$ cat src/rtl/bldc_hall_commutator.sv
// Trapezoidal BLDC commutator: filtered hall decode, sector offset, direction/position
// tracking, hall-period measurement with stall flag, sticky fault with explicit clear.
//
// state    | meaning
// ACQUIRE  | outputs zero, waiting for a stable valid hall pattern to lock onto
// RUN      | driving U/V per sector table, tracking steps and period
// FAULT    | illegal pattern or sector jump seen; outputs zero until err_clr
module bldc_hall_commutator #(
    parameter int REG_SIZE      = 16,
    parameter int FILT_CYCLES   = 8,
    parameter int SECTOR_OFFSET = 0,
    parameter int POS_W         = 32,
    parameter int PER_W         = 24,
    parameter int STALL_CYCLES  = 2**20
) (
    input  logic                clk,
    input  logic                rst,
    input  logic                enable,
    input  logic                err_clr,
    input  logic                hall_1,
    input  logic                hall_2,
    input  logic                hall_3,
    input  logic [REG_SIZE-1:0] current_in,
    output logic [REG_SIZE-1:0] current_out_U,
    output logic [REG_SIZE-1:0] current_out_V,
    output logic [2:0]          sector,
    output logic                direction,
    output logic [POS_W-1:0]    position,
    output logic [PER_W-1:0]    hall_period,
    output logic                stall,
    output logic                hall_error
);

    localparam logic [1:0] ST_ACQUIRE = 2'd0;
    localparam logic [1:0] ST_RUN     = 2'd1;
    localparam logic [1:0] ST_FAULT   = 2'd2;

    localparam logic [7:0]          FILT_N   = 8'(FILT_CYCLES);
    localparam logic [31:0]         STALL_TH = 32'(STALL_CYCLES);
    localparam logic [REG_SIZE-1:0] MIN_NEG  = {1'b1, {(REG_SIZE-1){1'b0}}};
    localparam logic [REG_SIZE-1:0] MAX_POS  = {1'b0, {(REG_SIZE-1){1'b1}}};
    localparam logic [REG_SIZE-1:0] ONE_R    = REG_SIZE'(1);

    logic [2:0]          sync1_q, sync2_q;
    logic [1:0]          warm_q;
    logic [2:0]          cand_q;
    logic [7:0]          fcnt_q, fcnt_d;
    logic                same, fire, stable;

    logic [1:0]          state_q, state_d;
    logic [2:0]          sector_q, sector_d;
    logic                dir_q, dir_d;
    logic [POS_W-1:0]    pos_q, pos_d;
    logic [PER_W-1:0]    per_q, per_d;
    logic [PER_W-1:0]    per_cnt_q, per_cnt_d, per_inc;
    logic                err_q, err_d;
    logic [REG_SIZE-1:0] u_q, u_d, v_q, v_d;

    logic                pat_valid, fault;
    logic [2:0]          raw_sec, new_sec, sec_inc, sec_dec;
    logic [3:0]          sec_sum;
    logic [REG_SIZE-1:0] neg_i;

    // Sync registers start at 000 after reset; warm_q keeps that artefact out of the filter.
    always_ff @(posedge clk) begin
        if (rst) begin
            sync1_q <= 3'b000;
            sync2_q <= 3'b000;
            warm_q  <= 2'b00;
            cand_q  <= 3'b000;
            fcnt_q  <= 8'd0;
        end else begin
            sync1_q <= {hall_1, hall_2, hall_3};
            sync2_q <= sync1_q;
            warm_q  <= {warm_q[0], 1'b1};
            if (warm_q[1]) begin
                cand_q <= sync2_q;
                fcnt_q <= fcnt_d;
            end
        end
    end

    always_comb begin
        same   = (sync2_q == cand_q);
        fcnt_d = !same ? 8'd1 : ((fcnt_q == FILT_N) ? FILT_N : fcnt_q + 8'd1);
        // fire: pattern just completed its stable run; stable: it had already done so
        fire   = warm_q[1] && (fcnt_d == FILT_N) && !(same && (fcnt_q == FILT_N));
        stable = warm_q[1] && same && (fcnt_q == FILT_N);
    end

    always_comb begin
        pat_valid = 1'b1;
        raw_sec   = 3'd0;
        case (sync2_q)
            3'b100:  raw_sec = 3'd0;
            3'b110:  raw_sec = 3'd1;
            3'b010:  raw_sec = 3'd2;
            3'b011:  raw_sec = 3'd3;
            3'b001:  raw_sec = 3'd4;
            3'b101:  raw_sec = 3'd5;
            default: pat_valid = 1'b0;
        endcase
        sec_sum = {1'b0, raw_sec} + 4'(SECTOR_OFFSET);
        new_sec = (sec_sum >= 4'd6) ? 3'(sec_sum - 4'd6) : sec_sum[2:0];
        sec_inc = (sector_q == 3'd5) ? 3'd0 : sector_q + 3'd1;
        sec_dec = (sector_q == 3'd0) ? 3'd5 : sector_q - 3'd1;
        per_inc = (&per_cnt_q) ? per_cnt_q : per_cnt_q + PER_W'(1);
    end

    always_comb begin
        state_d   = state_q;
        sector_d  = sector_q;
        dir_d     = dir_q;
        pos_d     = pos_q;
        per_d     = per_q;
        per_cnt_d = (state_q == ST_RUN) ? per_inc : '0;
        err_d     = err_q;
        fault     = 1'b0;
        if (!enable) begin
            state_d   = ST_ACQUIRE;
            per_cnt_d = '0;
        end else begin
            case (state_q)
                ST_ACQUIRE: begin
                    if (fire || stable) begin
                        if (pat_valid) begin
                            state_d  = ST_RUN;
                            sector_d = new_sec;
                        end else begin
                            fault = 1'b1;
                        end
                    end
                end
                ST_RUN: begin
                    if (fire) begin
                        if (!pat_valid) begin
                            fault = 1'b1;
                        end else if (new_sec == sec_inc) begin
                            sector_d  = new_sec;
                            dir_d     = 1'b1;
                            pos_d     = pos_q + POS_W'(1);
                            per_d     = per_inc;
                            per_cnt_d = '0;
                        end else if (new_sec == sec_dec) begin
                            sector_d  = new_sec;
                            dir_d     = 1'b0;
                            pos_d     = pos_q - POS_W'(1);
                            per_d     = per_inc;
                            per_cnt_d = '0;
                        end else if (new_sec != sector_q) begin
                            fault = 1'b1;
                        end
                    end
                end
                ST_FAULT: begin
                    if (err_clr) state_d = ST_ACQUIRE;
                end
                default: state_d = ST_ACQUIRE;
            endcase
            if (fault) begin
                state_d   = ST_FAULT;
                per_cnt_d = '0;
            end
            err_d = fault ? 1'b1 : (err_clr ? 1'b0 : err_q);
        end
    end

    always_comb begin
        neg_i = (current_in == MIN_NEG) ? MAX_POS : (~current_in + ONE_R);
        u_d   = '0;
        v_d   = '0;
        if (enable && (state_q == ST_RUN)) begin
            case (sector_q)
                3'd0: begin u_d = neg_i;      v_d = current_in; end
                3'd1: begin u_d = '0;         v_d = current_in; end
                3'd2: begin u_d = current_in; v_d = '0;         end
                3'd3: begin u_d = current_in; v_d = neg_i;      end
                3'd4: begin u_d = '0;         v_d = neg_i;      end
                3'd5: begin u_d = neg_i;      v_d = '0;         end
                default: begin u_d = '0;      v_d = '0;         end
            endcase
        end
    end

    always_ff @(posedge clk) begin
        if (rst) begin
            state_q   <= ST_ACQUIRE;
            sector_q  <= 3'd0;
            dir_q     <= 1'b0;
            pos_q     <= '0;
            per_q     <= '0;
            per_cnt_q <= '0;
            err_q     <= 1'b0;
            u_q       <= '0;
            v_q       <= '0;
        end else begin
            state_q   <= state_d;
            sector_q  <= sector_d;
            dir_q     <= dir_d;
            pos_q     <= pos_d;
            per_q     <= per_d;
            per_cnt_q <= per_cnt_d;
            err_q     <= err_d;
            u_q       <= u_d;
            v_q       <= v_d;
        end
    end

    assign current_out_U = u_q;
    assign current_out_V = v_q;
    assign sector        = sector_q;
    assign direction     = dir_q;
    assign position      = pos_q;
    assign hall_period   = per_q;
    assign hall_error    = err_q;
    assign stall         = (state_q == ST_RUN) && (32'(per_cnt_q) >= STALL_TH);

endmodule

$ cat config.mk
export PLATFORM = asap7
export DESIGN_NAME = bldc_hall_commutator
export DESIGN_NICKNAME = d
export VERILOG_FILES = /design/src/rtl/bldc_hall_commutator.sv
export SDC_FILE = /design/constraint.sdc
export NUM_CORES = 1
export LEC_CHECK = 0
export ABC_AREA = 1
export BUFFER_PORTS_ARGS = -buffer_cell BUFx4_ASAP7_75t_R
export CAP_MARGIN = 20
export CORE_MARGIN = 1.5
export CORE_UTILIZATION = 50
export CORNER = TC
export CTS_BUF_LIST = BUFx4_ASAP7_75t_R BUFx8_ASAP7_75t_R
export DETAILED_ROUTE_END_ITERATION = 10
export HOLD_SLACK_MARGIN = 6.0
export PLACE_DENSITY = 0.7
export SLEW_MARGIN = 20
export SYNTH_ARGS = -nofsm -noshare
export SYNTH_HDL_FRONTEND = slang
export SYNTH_SLANG_ARGS = --single-unit
export TNS_END_PERCENT = 10
$ cat constraint.sdc
# times in ps, capacitances in fF
create_clock -name clk -period 480 [get_ports clk]
set_input_delay 24 -clock clk [delete_from_list [all_inputs] [get_ports clk]]
set_output_delay 24 -clock clk [all_outputs]
set_load 5 [all_outputs]
After elaboration in Yosys (flattened, before gate mapping)
Index checks and enable logic that the tools add are counted.

Multiplexer cells: 47. Equality and inequality tests: 30. Reduce and logical (&&, ||, !) cells: 28. Order comparisons: 2. Add/subtract/negate cells: 8. Bitwise operators: 4.

Operators by type and width (number): 24-bit 2-to-1 mux (9); 32-bit 2-to-1 mux (2); 16-bit case mux with 2 select lines (2); 32-bit by 1-bit adder with 32-bit output, second input constant (1); 32-bit by 1-bit subtractor with 32-bit output, second input constant (1); 3-bit 2-to-1 mux (9); 24-bit by 1-bit adder with 24-bit output, second input constant (1); 24-bit by 21-bit greater-or-equal comparator with 1-bit output, second input constant (1); 24-bit AND reduction (1); 16-bit by 1-bit adder with 16-bit output, second input constant (1); 16-bit == test, second input constant (1); 8-bit by 4-bit == test with 1-bit output, second input constant (2); 16-bit 2-to-1 mux (1); 8-bit 2-to-1 mux (2); 16-bit inverter (1); 3-bit == test, second input constant (5); 3-bit case mux with 5 select lines (1); 1-bit 2-to-1 mux (14); 3-bit by 2-bit == test with 1-bit output, second input constant (4); 2-bit inequality test, second input constant (6); 3-bit inequality test, second input constant (4); 2-bit OR reduction (6); 3-bit == test (3); 8-bit by 1-bit adder with 8-bit output, second input constant (1); 25 further kinds (40).

Register bits: 138. Output and inout bits: 94. Input bits: 23. Logic and storage cells: 135.

Longest topological paths before layout
Gate-level depths: netlist of run 1.

Depth in word-level cells: 14. Depth in mapped cells: 19. Depth with buffers taken out: 17.

Worst setup path before layout of run 1
Ideal clock, no wire load.

Path kind: reg-to-reg. Start: register sync2_q[0]. End: register pos_q[30] (netlist: position[30]). Clock period less this slack: 440.0 ps. Setup slack: 40.0 ps. Stages on the path, launching flop included: 18. Buffers on the path: 1. Required time: 459.4 ps. Library setup time: 20.6 ps. Data arrival time: 419.4 ps. Cell sequence: DFFHQNx1 > INVx2 > NAND2x1 > INVx2 > OAI21x1 > NAND2x1 > NOR2x1 > NAND2x2 > BUFx3 > FAx1 > AOI21x1 > NAND2x1 > NOR2x1 > NOR2x1 > OAI21x1 > AOI21x1 > OR2x2 > AOI21x1.

Cells in the longest elaborated chain, start to end: 7. Elaborated cells between the ends (all ways): 24. Those cells by class: add/sub: 1; order compare: 1; eq/ne: 10; mux: 5; reduce/logical: 7.

Ends and longest elaborated chain: start: declaration (RTL line 44) `logic [2:0] sync1_q, sync2_q;`; start signal: assignment (RTL line 74) `sync2_q <= sync1_q;`; 3-bit == test, or another cell as far along (RTL line 94) `case (sync2_q)`; 3-bit case mux with 5 select lines (RTL line 94); 3-bit subtractor or 3-bit greater-or-equal comparator (tied branches) (RTL line 104) `new_sec = (sec_sum >= 4'd6) ? 3'(sec_sum - 4'd6) : sec_sum[2:0];`; 3-bit 2-to-1 mux (RTL line 104); 3-bit == test (on tied branches) (RTL line 138, 144); 2-bit nonzero test (no line); 5-bit AND reduction (no line); end signal: assignment (RTL line 200) `pos_q <= pos_d;`; end: declaration (RTL line 53) `logic [POS_W-1:0] pos_q, pos_d;`.

Several ways; a longest one is shown, not always the timed one. A chain may end at the register's enable or synchronous reset.

Worst setup path in the final report of run 1
Start: register sync2_q[2]. End: register pos_q[25] (netlist: position[25]).

The elaborated chain is that of the path after synthesis.

==> reports/metrics.csv, run 1 <==
metric,value,unit
cp.required,546,ps
pre_cts_ws,3.213,ps
cts_tree,built,
tightest_slew,164.9,ps
start_kind,register,
drc_errors,0,
ys_types,34,
worstHoldPathType,in -> reg,
coreArea,284.7,µm²
fin_ws,16.69,ps
syn-cell-area,145.1,µm²
synthCells,1263,
dieWidth,20.03,µm
grt_start_max_net_pins,60,
r2r_start,sync2_q[2]$_SDFF_PP0_,
min_period,463.3,ps
cts_buffers,17,
routed_via_density,6.786,
start_util,50.95,%
grt_overflow,0,
synth_nets,1287,
cts_num_sinks,138,
worstHoldStart,rst,
cp_slowest_cell,DFFHQNx2,
area_delta_synth_final,14.78,%
htreeDepth,4,
criticalPathCategory,reg -> reg,
drv_cap,0,
antennaDiodeCount,0,
drt_iter0_drc,116,
arrival,530,ps
rsz0062_at_grt,true,
fmax,2158,MHz
fin_crit_sh,96.52,%
place.gp.congestion,0.6057,
yosysSeqAreaShare,27.74,%
cellPowerDensity,4522,nW/µm²
hold_viol,0,
whs,5.158,ps
dp_hpwl,2274,µm
port_buffers,116,
track_usage,9.029,%
io_pins,117,
cp_top_family,simple AND/OR/NAND/NOR gates,
ys_ff_latch,138,
grt_pass1_vias,9859,
final_cell_area,166.5,µm²
end_kind,register,
drive_above_1_share,28.51,%
yosys_warnings,1,
drtPass1Iterations,4,
cts_buffer_depth,2,
path_cells,"INVx1, OAI21x1, NAND2x1, AOI21x1, NOR2x1, BUFx3, OAI21x1, NAND2x1, INVx1, NAND2x1, NOR2x1, AND2x2, NAND2x1, NOR2x1, NOR2x1, AOI21x1, AOI21x1",
clkTransAtPathRegs,17,ps
clock_latency,81,ps
vias,10550,
rows,62,
crit_fanout,10,
final_common_cell,INVx1,
status,finished clean,
ir_worst_vdd,1979,µV
max-slew-margin-rel,48.47,%
drtAntennaViolNets,0,
finalSetupTns,0,ps
wl,2953,µm
setup_viol,0,
power_leakage,171.8,nW
fill_cells,1557,
wl_per_cell,1.899,µm
worst-path-buf-inv,3,
nets,1442,
cts_root_buffer,BUFx4,
mostFrequentLayoutCells,"INVx1 (206), DFFHQNx1 (134), AOI21x1 (127)",
placed_cell_area,159.0,µm²
crit_path_start,sync2_q[2]$_SDFF_PP0_,
grt_pass1_wl,4793,µm
die_area,401.3,µm²
final-max-slew-violation-count,0,
finalClockSkew,5.378,ps
die-height,20.03,µm
syn_area_per_cell,0.1149,µm²
slowest_delay,81,ps
[cell families after synthesis]
group | share of synthesized area (%)
simple gates | 27.96
compound gates | 25.96
buf+inv | 9.467
flops | 27.74
xor+xnor | 8.734
fa+ha+maj | 0.1407
[cell usage after synthesis]
library cell,count,area share (%)
AND2x2,57,3.4
AND3x1,38,2.3
AND4x1,6,0.42
AND4x2,1,0.080
AND5x1,1,0.080
AO21x1,121,7.3
AO32x1,2,0.16
AOI211x1,4,0.48
AOI21x1,127,10
AOI22x1,1,0.10
BUFx2,30,1.5
BUFx3,13,0.78
BUFx4f,2,0.16
BUFx6f,5,0.50
DFFHQNx1,138,28
FAx1,1,0.14
INVx1,206,6.2
INVx2,5,0.20
INVx3,2,0.10
NAND2x1,124,7.5
NAND2x2,7,0.70
NAND3x1,22,2.4
NOR2x1,125,7.5
NOR2x2,4,0.40
NOR3x1,8,0.88
OA211x2,6,0.48
OA21x2,17,1.2
OAI21x1,75,6.0
OR2x2,8,0.48
OR3x1,25,1.5
OR4x1,2,0.14
OR5x1,1,0.080
XNOR2x2,6,0.66
XOR2x2,73,8.1
[metrics by stage]
stage	instances	power, mW	util [%]
CTS	1549	0.7567	58.25
global route	1555	0.7743	58.48
floorplan	1263	0.4643	-
finish	1555	0.7530	58.48
detailed placement	1481	0.4818	55.85
global placement	1481	0.4814	55.85
[routing by layer]
metal  up-vias  global-route usage [%]  routed length, µm
M1        4330                       -                  -
M2        5639                   20.90               1166
M3         497                   17.88               1434
M4          87                   2.887                277
M5           0                   2.264                 75
M6           0                       0                  0
M7           -                       0                  0
[final timing paths]
check	end	slack, ps	cells after the start
max	position[25]$_SDFFE_PP0P_	17	17
max reg2reg	position[25]$_SDFFE_PP0P_	17	17
min reg2reg	warm_q[1]$_SDFF_PP0_	46	1
min	hall_period[12]$_SDFFE_PP0P_	5	2
[layout make-up]
type,instances,area (µm²),share of cell area (%)
multi-input combinational,862,91.10,54.71
sequential,138,40.30,24.20
timing repair buffer,186,17.85,10.72
inverter,213,9.448,5.674
tap,124,3.616,2.171
clock buffer,18,3.003,1.804
clock inverter,14,1.210,0.7267
[what timing repair did]
item | 4_1_cts | 5_1_grt
endpoints found under the hold margin | 37 | 2
hold buffers | 36 | 2
setup buffers | 0 | 4
endpoints found under the setup margin | 0 | 47
resized for setup | 0 | 5
[sequential cells by signal, indices dropped and copies added, names as in the netlist]
signal / count
position: 32
hall_period: 24
per_cnt_q: 24
current_out_U: 16
current_out_V: 16
fcnt_q: 8
cand_q: 3
sector: 3
sync1_q: 3
sync2_q: 3
state_q: 2
warm_q: 2
direction: 1
hall_error: 1
[report_power, final]
part | internal [mW] | leakage (nW) | switching (mW)
logic | 0.0525 | 136 | 0.0771
clock network | 0.133 | 5.47 | 0.144
registers | 0.343 | 30.5 | 0.00283
[worst register-to-register path, delay by kind of cell, from the launching register on]
kind | cells | stage delay, ps
DFF | 1 | 81
AOI/OAI and AO/OA | 5 | 83
buffers and inverters | 3 | 79
and+or+nand+nor | 9 | 208
Note: power is estimated with default switching activity, not from simulation.
==> inputs of run 2 (changes only) <==
- CORE_UTILIZATION: 50 -> 61
- PLACE_DENSITY: 0.7 -> 0.83
==> run 2 against run 1 <==
  * Critical path depth down 4
  * Sequential share of layout area about the same
  * Combinational power about the same
  * Critical path type unchanged
==> reports/metrics.csv, run 2 (same netlist as run 1, synthesis figures left out) <==
metric,value,unit,change
routed_via_density,6.875,,+1.3%
status,finished clean,,
routed-wl-m4,234,µm,-16%
vias,10550,,-0.057%
p_switching,0.2332,mW,+4.1%
wl,2915,µm,-1.3%
grt_pass1_vias,9966,,+1.1%
drtPass1Iterations,6,,+2
slowest_delay,70,ps,-11 ps
final-max-slew-violation-count,0,,unchanged
m2_length,1093,µm,-6.3%
max-slew-margin-rel,42.50,%,-6.0 points
cp.required,549,ps,+2 ps
whs,4.076,ps,-1.082 ps
drtAntennaViolNets,0,,unchanged
final_common_cell,INVx1,,
crit_fanout,25,,+15
cellPowerDensity,4590,nW/µm²,+1.5%
cts_setup_buffers,0,,unchanged
start_util,62.34,%,+11 points
cp_slowest_cell,NAND2x2,,
fill_cells,1172,,-25%
track_usage,10.39,%,+1.4 points
stdcell_count,1534,,-1.4%
grt_pass1_wl,4733,µm,-1.3%
p_comb_share,17.0,%,-0.2 points
ir_worst_vdd,2169,µV,+9.6%
post-place-cells,1464,,-1.1%
cts_buffer_depth,2,,unchanged
clock_latency,80,ps,about the same
coreArea,232.7,µm²,-18%
dieWidth,18.42,µm,-8.0%
worstHoldPathType,in -> reg,,
place.gp.congestion,0.5905,,-2.5%
grt_start_max_net_pins,60,,unchanged
criticalPathCategory,reg -> reg,,
arrival,532,ps,+2 ps
cts_tree,built,,
topRoutingLayerUsed,M7,,
power_leakage,170.8,nW,-0.57%
htreeDepth,4,,unchanged
setup_viol,0,,unchanged
io_pins,117,,unchanged
nets,1433,,-0.62%
sw_frac_of_total,30.52,%,+0.77 points
grt_overflow,0,,unchanged
rsz0062_at_grt,true,,
drive_above_1_share,28.20,%,-0.31 points
wl_m3,1501,µm,+4.7%
die_area,339.3,µm²,-15%
die-height,18.42,µm,-8.0%
mostFrequentLayoutCells,"INVx1 (205), DFFHQNx1 (134), AOI21x1 (127)",,
cts_num_sinks,138,,unchanged
drv_cap,0,,unchanged
cts_buffers,17,,unchanged
rows,56,,-9.7%
fmax,2158,MHz,about the same
port_buffers,116,,unchanged
min_period,463.5,ps,+0.1471 ps
antennaDiodeCount,0,,unchanged
drc_errors,0,,unchanged
hold_viol,0,,unchanged
finalSetupTns,0,ps,unchanged
fin_crit_sh,96.55,%,about the same
finalPower,0.7641,mW,+1.5%
finalClockSkew,5.418,ps,+0.03982 ps
area_delta_synth_final,14.76,%,about the same
wl_per_cell,1.900,µm,about the same
intPower,0.5307,mW,+0.36%
cts_root_buffer,BUFx4,,
clockPowerShare,37.9,%,+1.1 points
pwr-share-seq,45.2,%,-0.8 points
final_util,71.55,%,+13 points
tightest_slew,184.0,ps,+19.10 ps
start_kind,register,,
largest_reg_flops,32,,unchanged
drt_iter0_drc,182,,+57%
end_kind,register,,
dp_hpwl,2215,µm,-2.6%
clkTransAtPathRegs,18,ps,about the same
path_cells,"BUFx3, XNOR2x2, NAND3x1, INVx2, AND3x1, NOR3x1, AND3x1, NAND2x1, OAI21x1, AND2x2, OAI21x1, NAND2x2, NOR2x1",,
==> run 2: area by class of cell <==
cell class	count	area, µm²	area share (%)
clock buffer	18	3.003	1.804
clock inverter	14	2.216	1.331
inverter	213	9.462	5.684
multi-input combinational	862	91.15	54.75
sequential	138	40.30	24.21
tap	112	3.266	1.962
timing repair buffer	177	17.09	10.26
==> run 2: metrics by stage <==
step,setup WS (ps),instance area (µm²)
finish,16.54,166.5
floorplan,40.02,145.1
detailed placement,6.869,158.4
global route,-1.250,166.5
global placement,13.12,158.4
CTS,6.954,166.1
==> run 2: power groups by stage <==
stage / clock network, mW / registers [mW] / logic [mW]
final: 0.289 / 0.345 / 0.130
after global routing: 0.303 / 0.345 / 0.135
after CTS: 0.291 / 0.345 / 0.128
after detailed placement: 0 / 0.358 / 0.123
after global placement: 0 / 0.358 / 0.123
after floorplan: 0 / 0.357 / 0.107
==> run 2: path summary, 6_finish.rpt <==
path | slack (ps) | from | to | depth (start not counted)
worst min-delay path | 4 | rst | hall_period[12]$_SDFFE_PP0P_ | 2
worst max-delay path | 17 | sync2_q[0]$_SDFF_PP0_ | per_cnt_q[11]$_SDFF_PP0_ | 13
worst min register to register | 46 | sync1_q[0]$_SDFF_PP0_ | sync2_q[0]$_SDFF_PP0_ | 1
worst max register to register | 17 | sync2_q[0]$_SDFF_PP0_ | per_cnt_q[11]$_SDFF_PP0_ | 13
==> run 2: metal layers <==
metal	track usage [%]	vias to the layer above
M3	22.24	523
M6	0.03598	2
M4	2.103	85
M2	23.22	5621
M7	0.1489	-
M5	2.494	4
M1	-	4312
==> run 2: critical path: cells and delay by family, from the launching register on <==
| kind | cells | cell delay [ps] |
|---|---|---|
| AO/OA/AOI/OAI | 2 | 39 |
| XOR/XNOR | 1 | 37 |
| buffers and inverters | 2 | 51 |
| flip-flops | 1 | 62 |
| AND/OR/NAND/NOR | 8 | 252 |
==> run 2: what timing repair did <==
| action | in CTS | in global routing |
|---|---|---|
| setup endpoints to repair | 0 | 42 |
| resized for setup | 0 | 6 |
| endpoints found under the hold margin | 34 | 4 |
| hold buffers | 35 | 3 |
